--- config.mk ---
export PLATFORM = asap7
export DESIGN_NAME = sequential_to_simultaneous_reg
export DESIGN_NICKNAME = d
export VERILOG_FILES = /design/src/rtl/sequential_to_simultaneous_reg.sv
export SDC_FILE = /design/constraint.sdc
export NUM_CORES = 1
export LEC_CHECK = 0
export ABC_AREA = 1
export BUFFER_PORTS_ARGS = -buffer_cell BUFx3_ASAP7_75t_R
export CAP_MARGIN = 20
export CORE_ASPECT_RATIO = 0.7
export CORE_MARGIN = 2.5
export CORE_UTILIZATION = 45
export CORNER = BC
export CTS_CLUSTER_SIZE = 14
export DETAILED_ROUTE_END_ITERATION = 7
export GPL_TIMING_DRIVEN = 0
export HOLD_SLACK_MARGIN = 8.0
export MAX_ROUTING_LAYER = M5
export PLACE_DENSITY_LB_ADDON = 0.1
export SKIP_CTS_REPAIR_TIMING = 1
export SLEW_MARGIN = 20
export SYNTH_ARGS = -nofsm -noshare
export SYNTH_HDL_FRONTEND = slang
export SYNTH_SLANG_ARGS = --single-unit
export TNS_END_PERCENT = 10
--- constraint.sdc ---
# times in ps, capacitances in fF
create_clock -name clk -period 460 [get_ports clk]
set_clock_uncertainty 20 [all_clocks]
set_input_delay 69 -clock clk [delete_from_list [all_inputs] [get_ports clk]]
set_output_delay 69 -clock clk [all_outputs]
set_load 2 [all_outputs]
--- src/rtl/sequential_to_simultaneous_reg.sv ---
`default_nettype none
// ============================================================================
// Module   : sequential_to_simultaneous_reg
// Purpose  : Serial-to-parallel frame collector for the BCH decoder datapath.
//            Packs SHIFT_LEN paced words of BIT_WIDTH bits into one parallel
//            bus, then holds it with a valid level and a one-cycle done pulse.
// Ports    : clk            - clock, rising edge
//            in_ctr_Srst    - synchronous active-high reset (highest priority)
//            in_ctr_init    - start a new frame (clears bus and counters)
//            in_ctr_en      - global enable; state holds when low
//            in_ctr_sft_en  - input-word qualifier
//            in             - serial input word
//            out            - packed frame, slot k = out[BW*(k+1)-1 : BW*k]
//            out_valid      - high while the frame is complete (FULL)
//            out_done       - one-cycle pulse on entry to FULL
//            out_cnt        - words captured in the current frame
//            out_ovf        - sticky overflow flag (optional)
// Options  : SEQ_TO_SIM_REG_OVF_FLAG_EN adds out_ovf, set when a qualified
//            word arrives while FULL; cleared by reset or init.
// Revision : 1.0 - initial release
// ============================================================================
module sequential_to_simultaneous_reg #(
  parameter int DIRECTION    = 1,
  parameter int SHIFT_LEN    = 4,
  parameter int BIT_WIDTH    = 2,
  parameter int CLK_DISTANCE = 1
) (
  input  logic                            clk,
  input  logic                            in_ctr_Srst,
  input  logic                            in_ctr_init,
  input  logic                            in_ctr_en,
  input  logic                            in_ctr_sft_en,
  input  logic [BIT_WIDTH-1:0]            in,
  output logic [BIT_WIDTH*SHIFT_LEN-1:0]  out,
  output logic                            out_valid,
  output logic                            out_done,
  output logic [$clog2(SHIFT_LEN):0]      out_cnt
`ifdef SEQ_TO_SIM_REG_OVF_FLAG_EN
  ,
  output logic                            out_ovf
`endif
);

  localparam int TOTAL_W  = BIT_WIDTH * SHIFT_LEN;
  localparam int CNT_W    = $clog2(SHIFT_LEN) + 1;
  // A distance of 0 behaves like 1, i.e. the pace counter never leaves 0.
  localparam int PACE_MAX = (CLK_DISTANCE <= 1) ? 0 : CLK_DISTANCE - 1;
  localparam int PACE_W   = (PACE_MAX > 0) ? $clog2(PACE_MAX + 1) : 1;

  typedef enum logic [1:0] {
    ST_IDLE    = 2'd0,
    ST_COLLECT = 2'd1,
    ST_FULL    = 2'd2
  } state_t;

  state_t              state_q;
  logic [TOTAL_W-1:0]  data_q;
  logic [TOTAL_W-1:0]  data_d;
  logic [CNT_W-1:0]    cnt_q;
  logic [CNT_W-1:0]    cnt_d;
  logic [PACE_W-1:0]   pace_q;
  logic [PACE_W-1:0]   pace_d;
  logic                done_q;
  logic                ovf_q;
  logic                qual_w;
  logic                capture_w;
  logic                last_w;

  // Shifted register contents with the new word inserted.
  generate
    if (SHIFT_LEN == 1) begin : g_single
      assign data_d = in;
    end else if (DIRECTION != 0) begin : g_shift_down
      // New word enters the top slot; the first word ends up in slot 0.
      assign data_d = {in, data_q[TOTAL_W-1:BIT_WIDTH]};
    end else begin : g_shift_up
      // New word enters slot 0; the first word ends up in the top slot.
      assign data_d = {data_q[TOTAL_W-BIT_WIDTH-1:0], in};
    end
  endgenerate

  // Qualified cycles only count while collecting; init takes precedence
  // in the sequential block, so it is not repeated here.
  assign qual_w    = (state_q == ST_COLLECT) && in_ctr_sft_en;
  assign capture_w = qual_w && (pace_q == '0);
  assign cnt_d     = cnt_q + CNT_W'(1);
  assign last_w    = (cnt_d == CNT_W'(SHIFT_LEN));
  assign pace_d    = (pace_q == PACE_W'(PACE_MAX)) ? '0 : pace_q + PACE_W'(1);

  always_ff @(posedge clk) begin
    if (in_ctr_Srst) begin
      state_q <= ST_IDLE;
      data_q  <= '0;
      cnt_q   <= '0;
      pace_q  <= '0;
      done_q  <= 1'b0;
      ovf_q   <= 1'b0;
    end else begin
      // Done is a pulse: it falls after one cycle even when disabled.
      done_q <= 1'b0;
      if (in_ctr_en) begin
        if (in_ctr_init) begin
          state_q <= ST_COLLECT;
          data_q  <= '0;
          cnt_q   <= '0;
          pace_q  <= '0;
          ovf_q   <= 1'b0;
        end else if (qual_w) begin
          pace_q <= pace_d;
          if (capture_w) begin
            data_q <= data_d;
            cnt_q  <= cnt_d;
            if (last_w) begin
              state_q <= ST_FULL;
              done_q  <= 1'b1;
            end
          end
        end else if ((state_q == ST_FULL) && in_ctr_sft_en) begin
          // Word is dropped; only the overflow flag records it.
          ovf_q <= 1'b1;
        end
      end
    end
  end

  assign out       = data_q;
  assign out_valid = (state_q == ST_FULL);
  assign out_done  = done_q;
  assign out_cnt   = cnt_q;

`ifdef SEQ_TO_SIM_REG_OVF_FLAG_EN
  assign out_ovf = ovf_q;
`else
  logic unused_ovf_w;
  assign unused_ovf_w = ovf_q;
`endif

endmodule
`default_nettype wire

==> impl_summary.txt, run 1 <==
----------------------------------------------------
[Status]
  Result of the run ... completed

[STA]
  Period utilisation layout ... 46.4%
  RSZ-0062 raised after global routing ... false
  Number of max-slew violations in the final report ... 0
  Setup TNS ... 0 ps
  WHS ... 29.0 ps
  Minimum period implied by the final worst setup slack ... 213 ps
  Setup violators final ... 0
  Final hold violation count ... 0
  Transition time at the pin with the least slew margin ... 48.1 ps
  Relative max-transition margin ... 85.0%
  Maximum achievable frequency ... 4690 MHz

[Floorplan]
  Initial Util ... 49.9%
  Std-Cell Rows ... 14
  Horizontal die dimension ... 10.9 µm
  Total core area ... 22.2 µm²
  Die height ... 9.16 µm
  I/O pins ... 20
  Total die area ... 100 µm²

[Synth]
  Portion of the post-synthesis area used by sequential elements ... 36.7%
  Number of unique standard cell types used by synthesis ... 15
  Share of synthesized cell area in and, or, nand and nor gates ... 31.4%
  Number of cells produced by synthesis ... 92
  Post-Synthesis Net Count ... 99
  Dominant combinational cell family by area after synthesis ... simple AND/OR/NAND/NOR gates
  Mapped Area ... 11.1 µm²
  Register bit count reported by yosys ... 14
  Warnings, synthesis ... 1
  Fraction of the mapped netlist area in adder cells ... 0%
  Area fraction in compound gates after synthesis ... 20.6%
  Post-synthesis share of cell area spent on xor and xnor gates ... 0%
  Post-Synthesis Mean Instance Area ... 0.121 µm²

[GRT]
  First-pass GRT wire length ... 328 µm
  Aggregate global-route resource usage ... 3.39%
  Residual overflow from global routing ... 0
  Number of global-route vias before repair ... 706
  Largest net degree at the start of global routing ... 11

[Clock tree]
  CTS sink count ... 14
  Register clock-pin slew on the reported worst setup and hold paths ... 17 ps
  TritonCTS clock tree ... done
  TritonCTS buffer count ... 3
  H-tree level count ... 1
  Max Root-Sink Buffers ... 2
  Clock latency at the later pin of the worst-skew pair ... 30 ps
  Cell at the root of the clock tree ... BUFx2_ASAP7_75t_R

[Power and ir drop]
  Power density cells ... 5920 mW/mm²
  Static power due to leakage ... 8.62 nW
  Worst IR Drop VDD ... 3.54 mV

[Place]
  Number of buffers added on ports ... 18
  Routability congestion estimate ... 0.467
  Half-perimeter wire length of the detailed placement result ... 173 µm

[Layout]
  Post-layout net count ... 122
  Antenna Diode Count ... 0
  Top library cells by usage in the layout, fill and taps aside ... 20 x NAND2x1_ASAP7_75t_R, 18 x BUFx3_ASAP7_75t_R, 16 x INVx1_ASAP7_75t_R
  Storage element area ... 4.08 µm²
  Area grow syn2layout ... 23.5%
  Layout fillers ... 146
  Area of the multi-input gates ... 5.77 µm²
  Layout cell share with drive strength beyond 1 ... 28.3%
  Most frequent standard cell in the layout excluding fill and tap cells ... NAND2x1_ASAP7_75t_R

[Drt]
  Via density ... 5.01
  Post-route M2 wirelength ... 81 µm
  DRT antenna net count ... 0
  Total M3 wirelength after detailed routing ... 87 µm
  Detailed-route wire length per cell ... 1.40 µm
  DRT Pass-1 Iters ... 2
  Wire length after detailed routing ... 197 µm
  Overall via count from detail_route ... 707
  DRC ... 0
  Total M4 wirelength after detailed routing ... 21 µm
  Violation count after the first detailed-route iteration ... 1

[Worst setup path]
  Data required time of the critical path ... 371 ps
  Crit. End Element ... output port
  Worst Setup Start Kind ... flip-flop
  Data arrival time of the critical path ... 124 ps
  Crit Path Class ... flip-flop to output port
  Crit Path Max Fanout ... 3

[Worst hold path]
  Hold Crit Class ... flip-flop to flip-flop

[Flow run]
  Number of max-capacitance violations reported ... 0

----------------------------------------------------
cells by family (layout without fill, tap and decap cells):
group | Yosys count | after routing
AND/OR/NAND/NOR | 37 | 37
buffers and inverters | 21 | 42
AO/OA/AOI/OAI | 20 | 20
flip-flops | 14 | 14
power by group:
part / leakage (nW) / switching, W / total [W] / internal [W]
logic: 6.19 / 0.00000705 / 0.0000114 / 0.00000434
registers: 2.31 / 0.000000735 / 0.0000471 / 0.0000464
clock network: 0.130 / 0.0000138 / 0.0000227 / 0.00000886
total: 8.62 / 0.0000216 / 0.0000812 / 0.0000596
synthesized netlist by cell type:
library cell / number / area share [%]
AND2x2_ASAP7_75t_R: 2 / 1.6
AO21x1_ASAP7_75t_R: 1 / 0.79
AOI21x1_ASAP7_75t_R: 13 / 14
BUFx2_ASAP7_75t_R: 1 / 0.66
BUFx6f_ASAP7_75t_R: 2 / 2.6
DFFHQNx1_ASAP7_75t_R: 14 / 37
INVx1_ASAP7_75t_R: 16 / 6.3
INVx4_ASAP7_75t_R: 1 / 0.79
INVx5_ASAP7_75t_R: 1 / 0.92
NAND2x1_ASAP7_75t_R: 20 / 16
NAND2x2_ASAP7_75t_R: 3 / 3.9
NAND3x1_ASAP7_75t_R: 1 / 1.4
NOR2x1_ASAP7_75t_R: 11 / 8.7
OA21x2_ASAP7_75t_R: 1 / 0.92
OAI21x1_ASAP7_75t_R: 5 / 5.2
final cells by class:
cell class	instances	area share, %
buffer	3	2.66
multi-input combinational	57	42.1
sequential	14	29.8
tap	28	5.95
inverter	18	6.48
timing repair buffer	18	11.5
clock buffer	3	1.59
per-stage QoR:
stage | total power, W | util, % | instances | cell area (µm²) | worst slack, ps
after floorplan | 0.0000572 | - | 92 | 11.1 | 279
after global placement | 0.0000602 | 60.7 | 138 | 13.5 | 269
after detailed placement | 0.0000603 | 60.7 | 138 | 13.5 | 266
after CTS | 0.0000816 | 61.7 | 141 | 13.7 | 246
after global routing | 0.0000835 | 61.7 | 141 | 13.7 | 241
final | 0.0000812 | 61.7 | 141 | 13.7 | 247
flip-flops by register name (all words and copies together) (netlist names):
signal,flops
state_q,2
out,8
out_cnt,3
out_done,1
routing by layer:
metal / track usage (%) / part of all wire [%]
M2: 5.26 / 41
M5: 0.602 / 3.0
M4: 2.33 / 11
M7: - / 0
M3: 4.60 / 44
M6: - / 0
worst max-delay path, cell delays in order (launching register included):
cell	delay (ps)
DFFHQNx1_ASAP7_75t_R	46
INVx1_ASAP7_75t_R	21
NOR2x1_ASAP7_75t_R	10
BUFx3_ASAP7_75t_R	16
worst paths after layout:
check / from / end / slack, ps / cells past startpoint
min: out[0] / out[0] / 29 / 3
min reg2reg: out[0] / out[0] / 29 / 3
max reg2reg: state_q[1] / out[6] / 291 / 6
max: state_q[0] / out_valid / 247 / 3
Power figures use the tool's default switching activity.
==> run 2: changes to the inputs <==
Settings changed: ABC_AREA 1 to 0, CORE_ASPECT_RATIO 0.7 to default.
Clock period 460 ps to 220 ps, I/O delays scaled along.
==> run 2 against run 1 <==
Effect of this change:
- register-to-register slack got worse by 240 ps
- flip-flop and latch count did not move
- global-route usage fell by 0.081 points
- setup slack got worse by 200 ps
- largest power group unchanged
==> impl_summary.txt, run 2 <==
----------------------------------------------------
[Worst setup path]
  Worst Setup Start Kind ... flip-flop
  Delay of the slowest cell on the worst path ... 47 ps (about the same)
  Worst path cell trace ... INVx1 > AND2x2 > BUFx3
  Crit. End Element ... output port
  Standard cell with the maximum stage delay on the critical path ... DFFHQNx1_ASAP7_75t_R
  Crit Path Class ... flip-flop to output port
  Reg2Reg Depth ... 5 (-1)
  Data required time of the critical path ... 167 ps (-204 ps)
  Data arrival time of the critical path ... 119 ps (-6 ps)
  Crit Path Max Fanout ... 4 (+1)

[Layout]
  Area grow syn2layout ... 33.5%
  Layout fillers ... 114 (-22%)
  Area of the multi-input gates ... 4.18 µm² (-28%)
  Storage element area ... 4.08 µm² (unchanged)
  Final std cell area, no fill ... 13.2 µm² (-3.9%)
  Most frequent standard cell in the layout excluding fill and tap cells ... INVx1_ASAP7_75t_R
  Post-layout net count ... 116 (-4.9%)
  Antenna Diode Count ... 0 (unchanged)
  Flip-flop count of the largest register after layout ... 8 (unchanged)
  Top library cells by usage in the layout, fill and taps aside ... 21 x INVx1_ASAP7_75t_R, 18 x BUFx3_ASAP7_75t_R, 14 x BUFx2_ASAP7_75t_R, 14 x DFFHQNx1_ASAP7_75t_R, 11 x AND2x2_ASAP7_75t_R
  Layout cell share with drive strength beyond 1 ... 45.8% (+17 points)

[Drt]
  Violation count after the first detailed-route iteration ... 24 (+23)
  Post-route M2 wirelength ... 73 µm (-9.9%)
  Overall via count from detail_route ... 722 (+2.1%)
  DRT Pass-1 Iters ... 2 (unchanged)
  Via density ... 5.19 (+3.6%)
  DRC ... 0 (unchanged)
  DRT antenna net count ... 0 (unchanged)
  Total M3 wirelength after detailed routing ... 81 µm (-6.9%)
  Total M4 wirelength after detailed routing ... 25 µm (+19%)
  Detailed-route wire length per cell ... 1.39 µm (-0.62%)
  Wire length after detailed routing ... 193 µm (-2.0%)

[Synth]
  Top area cells in the synthesized netlist ... DFFHQNx1_ASAP7_75t_R 41%, OAI22x1_ASAP7_75t_R 12%, AND2x2_ASAP7_75t_R 9.7%, INVx1_ASAP7_75t_R 9.3%, BUFx12f_ASAP7_75t_R 2.7%
  Number of cells produced by synthesis ... 78 (-15%)
  Fraction of the mapped netlist area in adder cells ... 0% (unchanged)
  Synth top area share ... 41.4% (+4.6 points)
  Post-synthesis share of cell area spent on xor and xnor gates ... 0% (unchanged)
  Portion of the post-synthesis area used by sequential elements ... 41.4% (+4.6 points)
  Library cell with the largest summed area after synthesis ... DFFHQNx1_ASAP7_75t_R
  Dominant combinational cell family by area after synthesis ... simple AND/OR/NAND/NOR gates
  Leading register cell type out of synthesis ... DFFHQNx1_ASAP7_75t_R
  Post-Synthesis Net Count ... 85 (-14%)
  Share of async-settable or async-resettable flops after synthesis ... 0% (unchanged)
  Post-Synthesis Mean Instance Area ... 0.127 µm² (+4.8%)
  Area fraction in compound gates after synthesis ... 19.5% (-1.1 points)
  Number of unique standard cell types used by synthesis ... 22 (+7)
  Register bit count reported by yosys ... 14 (unchanged)
  Mapped Area ... 9.87 µm² (-11%)
  Commonest cells post-synth ... 21 x INVx1_ASAP7_75t_R, 14 x DFFHQNx1_ASAP7_75t_R, 11 x AND2x2_ASAP7_75t_R
  Warnings, synthesis ... 1 (unchanged)
  Share of synthesized cell area in and, or, nand and nor gates ... 22.9% (-8.5 points)
  Library cell with the highest instance count after synthesis ... INVx1_ASAP7_75t_R

[STA]
  Relative max-transition margin ... 88.0% (+3.0 points)
  Transition time at the pin with the least slew margin ... 38.4 ps (-9.72 ps)
  Final hold violation count ... 0 (unchanged)
  RSZ-0062 raised after global routing ... false
  Number of max-slew violations in the final report ... 0 (unchanged)
  Worst Setup Slack, final ... 48.4 ps (-198 ps)
  Setup violators final ... 0 (unchanged)
  Setup TNS ... 0 ps (unchanged)
  Period utilisation layout ... 78.0%
  Minimum period implied by the final worst setup slack ... 172 ps
  Maximum achievable frequency ... 5830 MHz

[Worst hold path]
  Worst Hold Path Cells ... 3 (unchanged)
  Hold Crit Class ... primary input to flip-flop

[Floorplan]
  Horizontal die dimension ... 9.68 µm (-11%)
  I/O pins ... 20 (unchanged)
  Die height ... 9.68 µm (+5.7%)
  Total die area ... 93.8 µm² (-6.4%)
  Initial Util ... 49.2% (-0.73 points)
  Total core area ... 20.1 µm² (-9.8%)
  Std-Cell Rows ... 16 (+2)

[Power and ir drop]
  Worst IR Drop VDD ... 4.25 mV (+20%)
  Power density cells ... 12900 mW/mm² (+120%)
  Static power due to leakage ... 8.00 nW (-7.2%)
  Post-layout total power ... 0.000170 W (+110%)

[GRT]
  Residual overflow from global routing ... 0 (unchanged)
  Number of global-route vias before repair ... 651 (-7.8%)
  Aggregate global-route resource usage ... 3.30% (-0.081 points)
  First-pass GRT wire length ... 291 µm (-11%)
  Largest net degree at the start of global routing ... 11 (unchanged)

[Clock tree]
  Cell at the root of the clock tree ... BUFx2_ASAP7_75t_R
  H-tree level count ... 1 (unchanged)
  CTS sink count ... 14 (unchanged)
  TritonCTS clock tree ... done
  TritonCTS buffer count ... 3 (unchanged)
  Max Root-Sink Buffers ... 2 (unchanged)
  Register clock-pin slew on the reported worst setup and hold paths ... 18 ps (about the same)
  Clock latency at the later pin of the worst-skew pair ... 31 ps (about the same)

[Place]
  Half-perimeter wire length of the detailed placement result ... 152 µm (-12%)
  Routability congestion estimate ... 0.477 (+2.2%)
  Placement Setup Slack ... 39.6 ps (-226 ps)
  Instance area after placement ... 12.4 µm² (-8.3%)
  Number of buffers added on ports ... 18 (unchanged)

[Status]
  Result of the run ... completed

[Flow run]
  Number of max-capacitance violations reported ... 0 (unchanged)

----------------------------------------------------
run 2: changes by cell type in the layout (fill, tap and decap cells not counted), sizes merged, moves of 2 or more:
cell   delta
INV       +4
AO32      +2
AOI21    -13
AND5      +2
OAI21     -4
BUF      +10
NAND2    -21
OAI22     +8
AND2      +9
NOR2      -8
run 2: worst max-delay path: cells and delay by family (launching register included):
family | cells | cell delay (ps)
buffers and inverters | 2 | 24
flip-flops | 1 | 47
AND/OR/NAND/NOR | 1 | 16
run 2: kinds of logic (layout without fill, tap and decap cells):
group                  Yosys count  after routing
buffers and inverters           27             56
AND/OR/NAND/NOR                 23             23
AO/OA/AOI/OAI                   14             14
flip-flops                      14             14
run 2: worst paths after layout:
path	end	slack, ps	from
max	out_valid	48	state_q[1]
min	out_done	11	in_ctr_en
min reg2reg	out[0]	28	out[0]
max reg2reg	out[1]	49	state_q[1]
run 2: power by group:
group          internal, W  switching, W  total (W)  leakage, nW
Combinational    0.0000119     0.0000121  0.0000240         5.57
Sequential       0.0000968    0.00000113  0.0000979         2.31
Clock            0.0000186     0.0000298  0.0000483        0.130
Total             0.000127     0.0000430   0.000170         8.00
run 2: cell type report:
cell class,instances,area share [%]
clock buffers,3,1.66
repair buffers,26,16.4
inverters,22,7.41
multi-input cells,37,31.7
well taps,32,7.08
plain buffers,5,4.76
flip-flops and latches,14,31.0
run 2: metrics by stage:
step | util (%) | instances | hold slack, ps
3_3_place_gp | 61.7 | 128 | 23.5
4_1_cts | 62.8 | 131 | -5.40
3_5_place_dp | 61.7 | 128 | 23.9
2_1_floorplan | - | 78 | 14.1
5_1_grt | 65.7 | 139 | 10.2
6_report | 65.7 | 139 | 11.4
run 2: metal layers:
metal / part of all wire [%] / global-route usage, %
M2: 38 / 5.15
M3: 42 / 4.07
M4: 13 / 1.96
M5: 6.7 / 1.48
M6: 0 / -
M7: 0 / -
==> run 3: changes to the inputs <==
Clock period 220 ps to 178 ps, I/O delays scaled along.
==> run 3 against run 2 <==
Effect of this change:
- sequential power is 24% higher
- critical path depth grew 2
- setup slack got worse by 41 ps
- core utilization rose by 0.73 points
- register-to-register slack worse by 42 ps
- global-route usage is the same
- flip-flop and latch count unchanged
- wire length is 2.1% higher
- hold slack got worse by 2.2 ps
- via count rose by 0.69%
- cell count grew 1.4%
- sequential share of layout area fell by 0.34 points
==> impl_summary.txt, run 3 (same netlist as run 2, synthesis figures left out) <==
----------------------------------------------------
[STA]
  Minimum period implied by the final worst setup slack ... 171 ps
  Transition time at the pin with the least slew margin ... 38.4 ps (+0.0310 ps)
  Setup violators final ... 0 (unchanged)
  Relative max-transition margin ... 88.0% (about the same)
  RSZ-0062 raised after global routing ... false
  Maximum achievable frequency ... 5850 MHz
  Final hold violation count ... 0 (unchanged)
  Period utilisation layout ... 96.1%
  Number of max-slew violations in the final report ... 0 (unchanged)
  Setup TNS ... 0 ps (unchanged)

[Place]
  Number of buffers added on ports ... 18 (unchanged)
  Half-perimeter wire length of the detailed placement result ... 152 µm (unchanged)
  Instance area after placement ... 12.4 µm² (unchanged)
  Routability congestion estimate ... 0.477 (unchanged)

[Clock tree]
  TritonCTS clock tree ... done
  CTS sink count ... 14 (unchanged)
  Cell at the root of the clock tree ... BUFx2_ASAP7_75t_R
  Max Root-Sink Buffers ... 2 (unchanged)
  H-tree level count ... 1 (unchanged)
  Register clock-pin slew on the reported worst setup and hold paths ... 18 ps (about the same)
  Clock latency at the later pin of the worst-skew pair ... 31 ps (about the same)
  TritonCTS buffer count ... 3 (unchanged)

[Floorplan]
  Total die area ... 93.8 µm² (unchanged)
  I/O pins ... 20 (unchanged)
  Std-Cell Rows ... 16 (unchanged)
  Horizontal die dimension ... 9.68 µm (unchanged)
  Total core area ... 20.1 µm² (unchanged)
  Initial Util ... 49.2% (unchanged)
  Die height ... 9.68 µm (unchanged)

[Worst setup path]
  Data arrival time of the critical path ... 175 ps (+56 ps)
  Crit. End Element ... flip-flop
  Crit Path Max Fanout ... 9 (+5)
  Worst Setup Start Kind ... flip-flop
  Crit Path Class ... flip-flop to flip-flop
  Data required time of the critical path ... 182 ps (+15 ps)

[Flow run]
  Number of max-capacitance violations reported ... 0 (unchanged)

[Layout]
  Layout fillers ... 112 (-1.8%)
  Layout cell share with drive strength beyond 1 ... 46.8% (+0.99 points)
  Flip-flop count of the largest register after layout ... 8 (unchanged)
  Most frequent standard cell in the layout excluding fill and tap cells ... INVx1_ASAP7_75t_R
  Final std cell area, no fill ... 13.3 µm² (+1.1%)
  Top library cells by usage in the layout, fill and taps aside ... 21 x INVx1_ASAP7_75t_R, 18 x BUFx3_ASAP7_75t_R, 16 x BUFx2_ASAP7_75t_R
  Antenna Diode Count ... 0 (unchanged)
  Post-layout net count ... 118 (+1.7%)
  Area grow syn2layout ... 35.0%

[Power and ir drop]
  Power density cells ... 15900 mW/mm² (+23%)
  Worst IR Drop VDD ... 5.25 mV (+24%)
  Post-layout total power ... 0.000211 W (+24%)
  Static power due to leakage ... 8.09 nW (+1.1%)

[GRT]
  Largest net degree at the start of global routing ... 11 (unchanged)
  Aggregate global-route resource usage ... 3.30% (unchanged)
  Residual overflow from global routing ... 0 (unchanged)
  First-pass GRT wire length ... 291 µm (unchanged)
  Number of global-route vias before repair ... 651 (unchanged)

[Drt]
  DRT Pass-1 Iters ... 2 (unchanged)
  Violation count after the first detailed-route iteration ... 34 (+42%)
  Overall via count from detail_route ... 727 (+0.69%)
  Wire length after detailed routing ... 197 µm (+2.1%)
  Via density ... 5.16 (-0.74%)
  DRC ... 0 (unchanged)
  DRT antenna net count ... 0 (unchanged)
  Detailed-route wire length per cell ... 1.40 µm (+0.62%)

[Worst hold path]
  Hold Crit Class ... primary input to flip-flop

[Status]
  Result of the run ... completed

----------------------------------------------------
-- run 3: cell types whose count changed in the layout (fill, tap and decap cells not counted), sizes merged --
cell	before	now
BUF	34	36
-- run 3: metrics by stage --
stage | utilization (%) | hold slack (ps) | setup slack (ps) | std cells
3_5_place_dp | 61.7 | 23.2 | 3.87 | 128
3_3_place_gp | 61.7 | 23.3 | 5.34 | 128
5_1_grt | 66.4 | 8.60 | 2.82 | 141
4_1_cts | 62.8 | -11.7 | 7.81 | 131
2_1_floorplan | - | 7.83 | 11.8 | 78
6_report | 66.4 | 9.26 | 7.00 | 141
-- run 3: worst paths after layout --
check	slack (ps)	end	cells past startpoint	from
min reg2reg	28	out[0]	2	out[0]
max	7	out[1]	5	state_q[1]
max reg2reg	7	out[1]	5	state_q[1]
min	9	out[6]	5	in[0]
-- run 3: metal layers --
metal,vias to the layer above,track usage [%],routed length [µm]
M2,363,5.15,73
M7,-,-,0
M5,0,1.48,13
M4,13,1.96,27
M1,312,-,-
M3,39,4.07,83
M6,0,-,0
-- run 3: cell type report --
type / count / area, µm² / area share [%]
multi-input cells: 37 / 4.18 / 31.4
flip-flops and latches: 14 / 4.08 / 30.6
repair buffers: 28 / 2.30 / 17.3
inverters: 22 / 0.977 / 7.33
well taps: 32 / 0.933 / 7.00
plain buffers: 5 / 0.627 / 4.70
clock buffers: 3 / 0.219 / 1.64
-- run 3: critical path, stage by stage, from the launching register on --
cell and delay (ps):
DFFHQNx1_ASAP7_75t_R 47, INVx1_ASAP7_75t_R 10, OR5x1_ASAP7_75t_R 26, BUFx2_ASAP7_75t_R 27
OAI22x1_ASAP7_75t_R 14, AND2x2_ASAP7_75t_R 17
-- run 3: where the power goes --
group / internal [W] / total (W) / leakage [nW] / switching [W]
Combinational: 0.0000154 / 0.0000308 / 5.65 / 0.0000153
Clock: 0.0000229 / 0.0000596 / 0.130 / 0.0000367
Sequential: 0.000120 / 0.000121 / 2.31 / 0.00000140
Total: 0.000158 / 0.000211 / 8.09 / 0.0000534
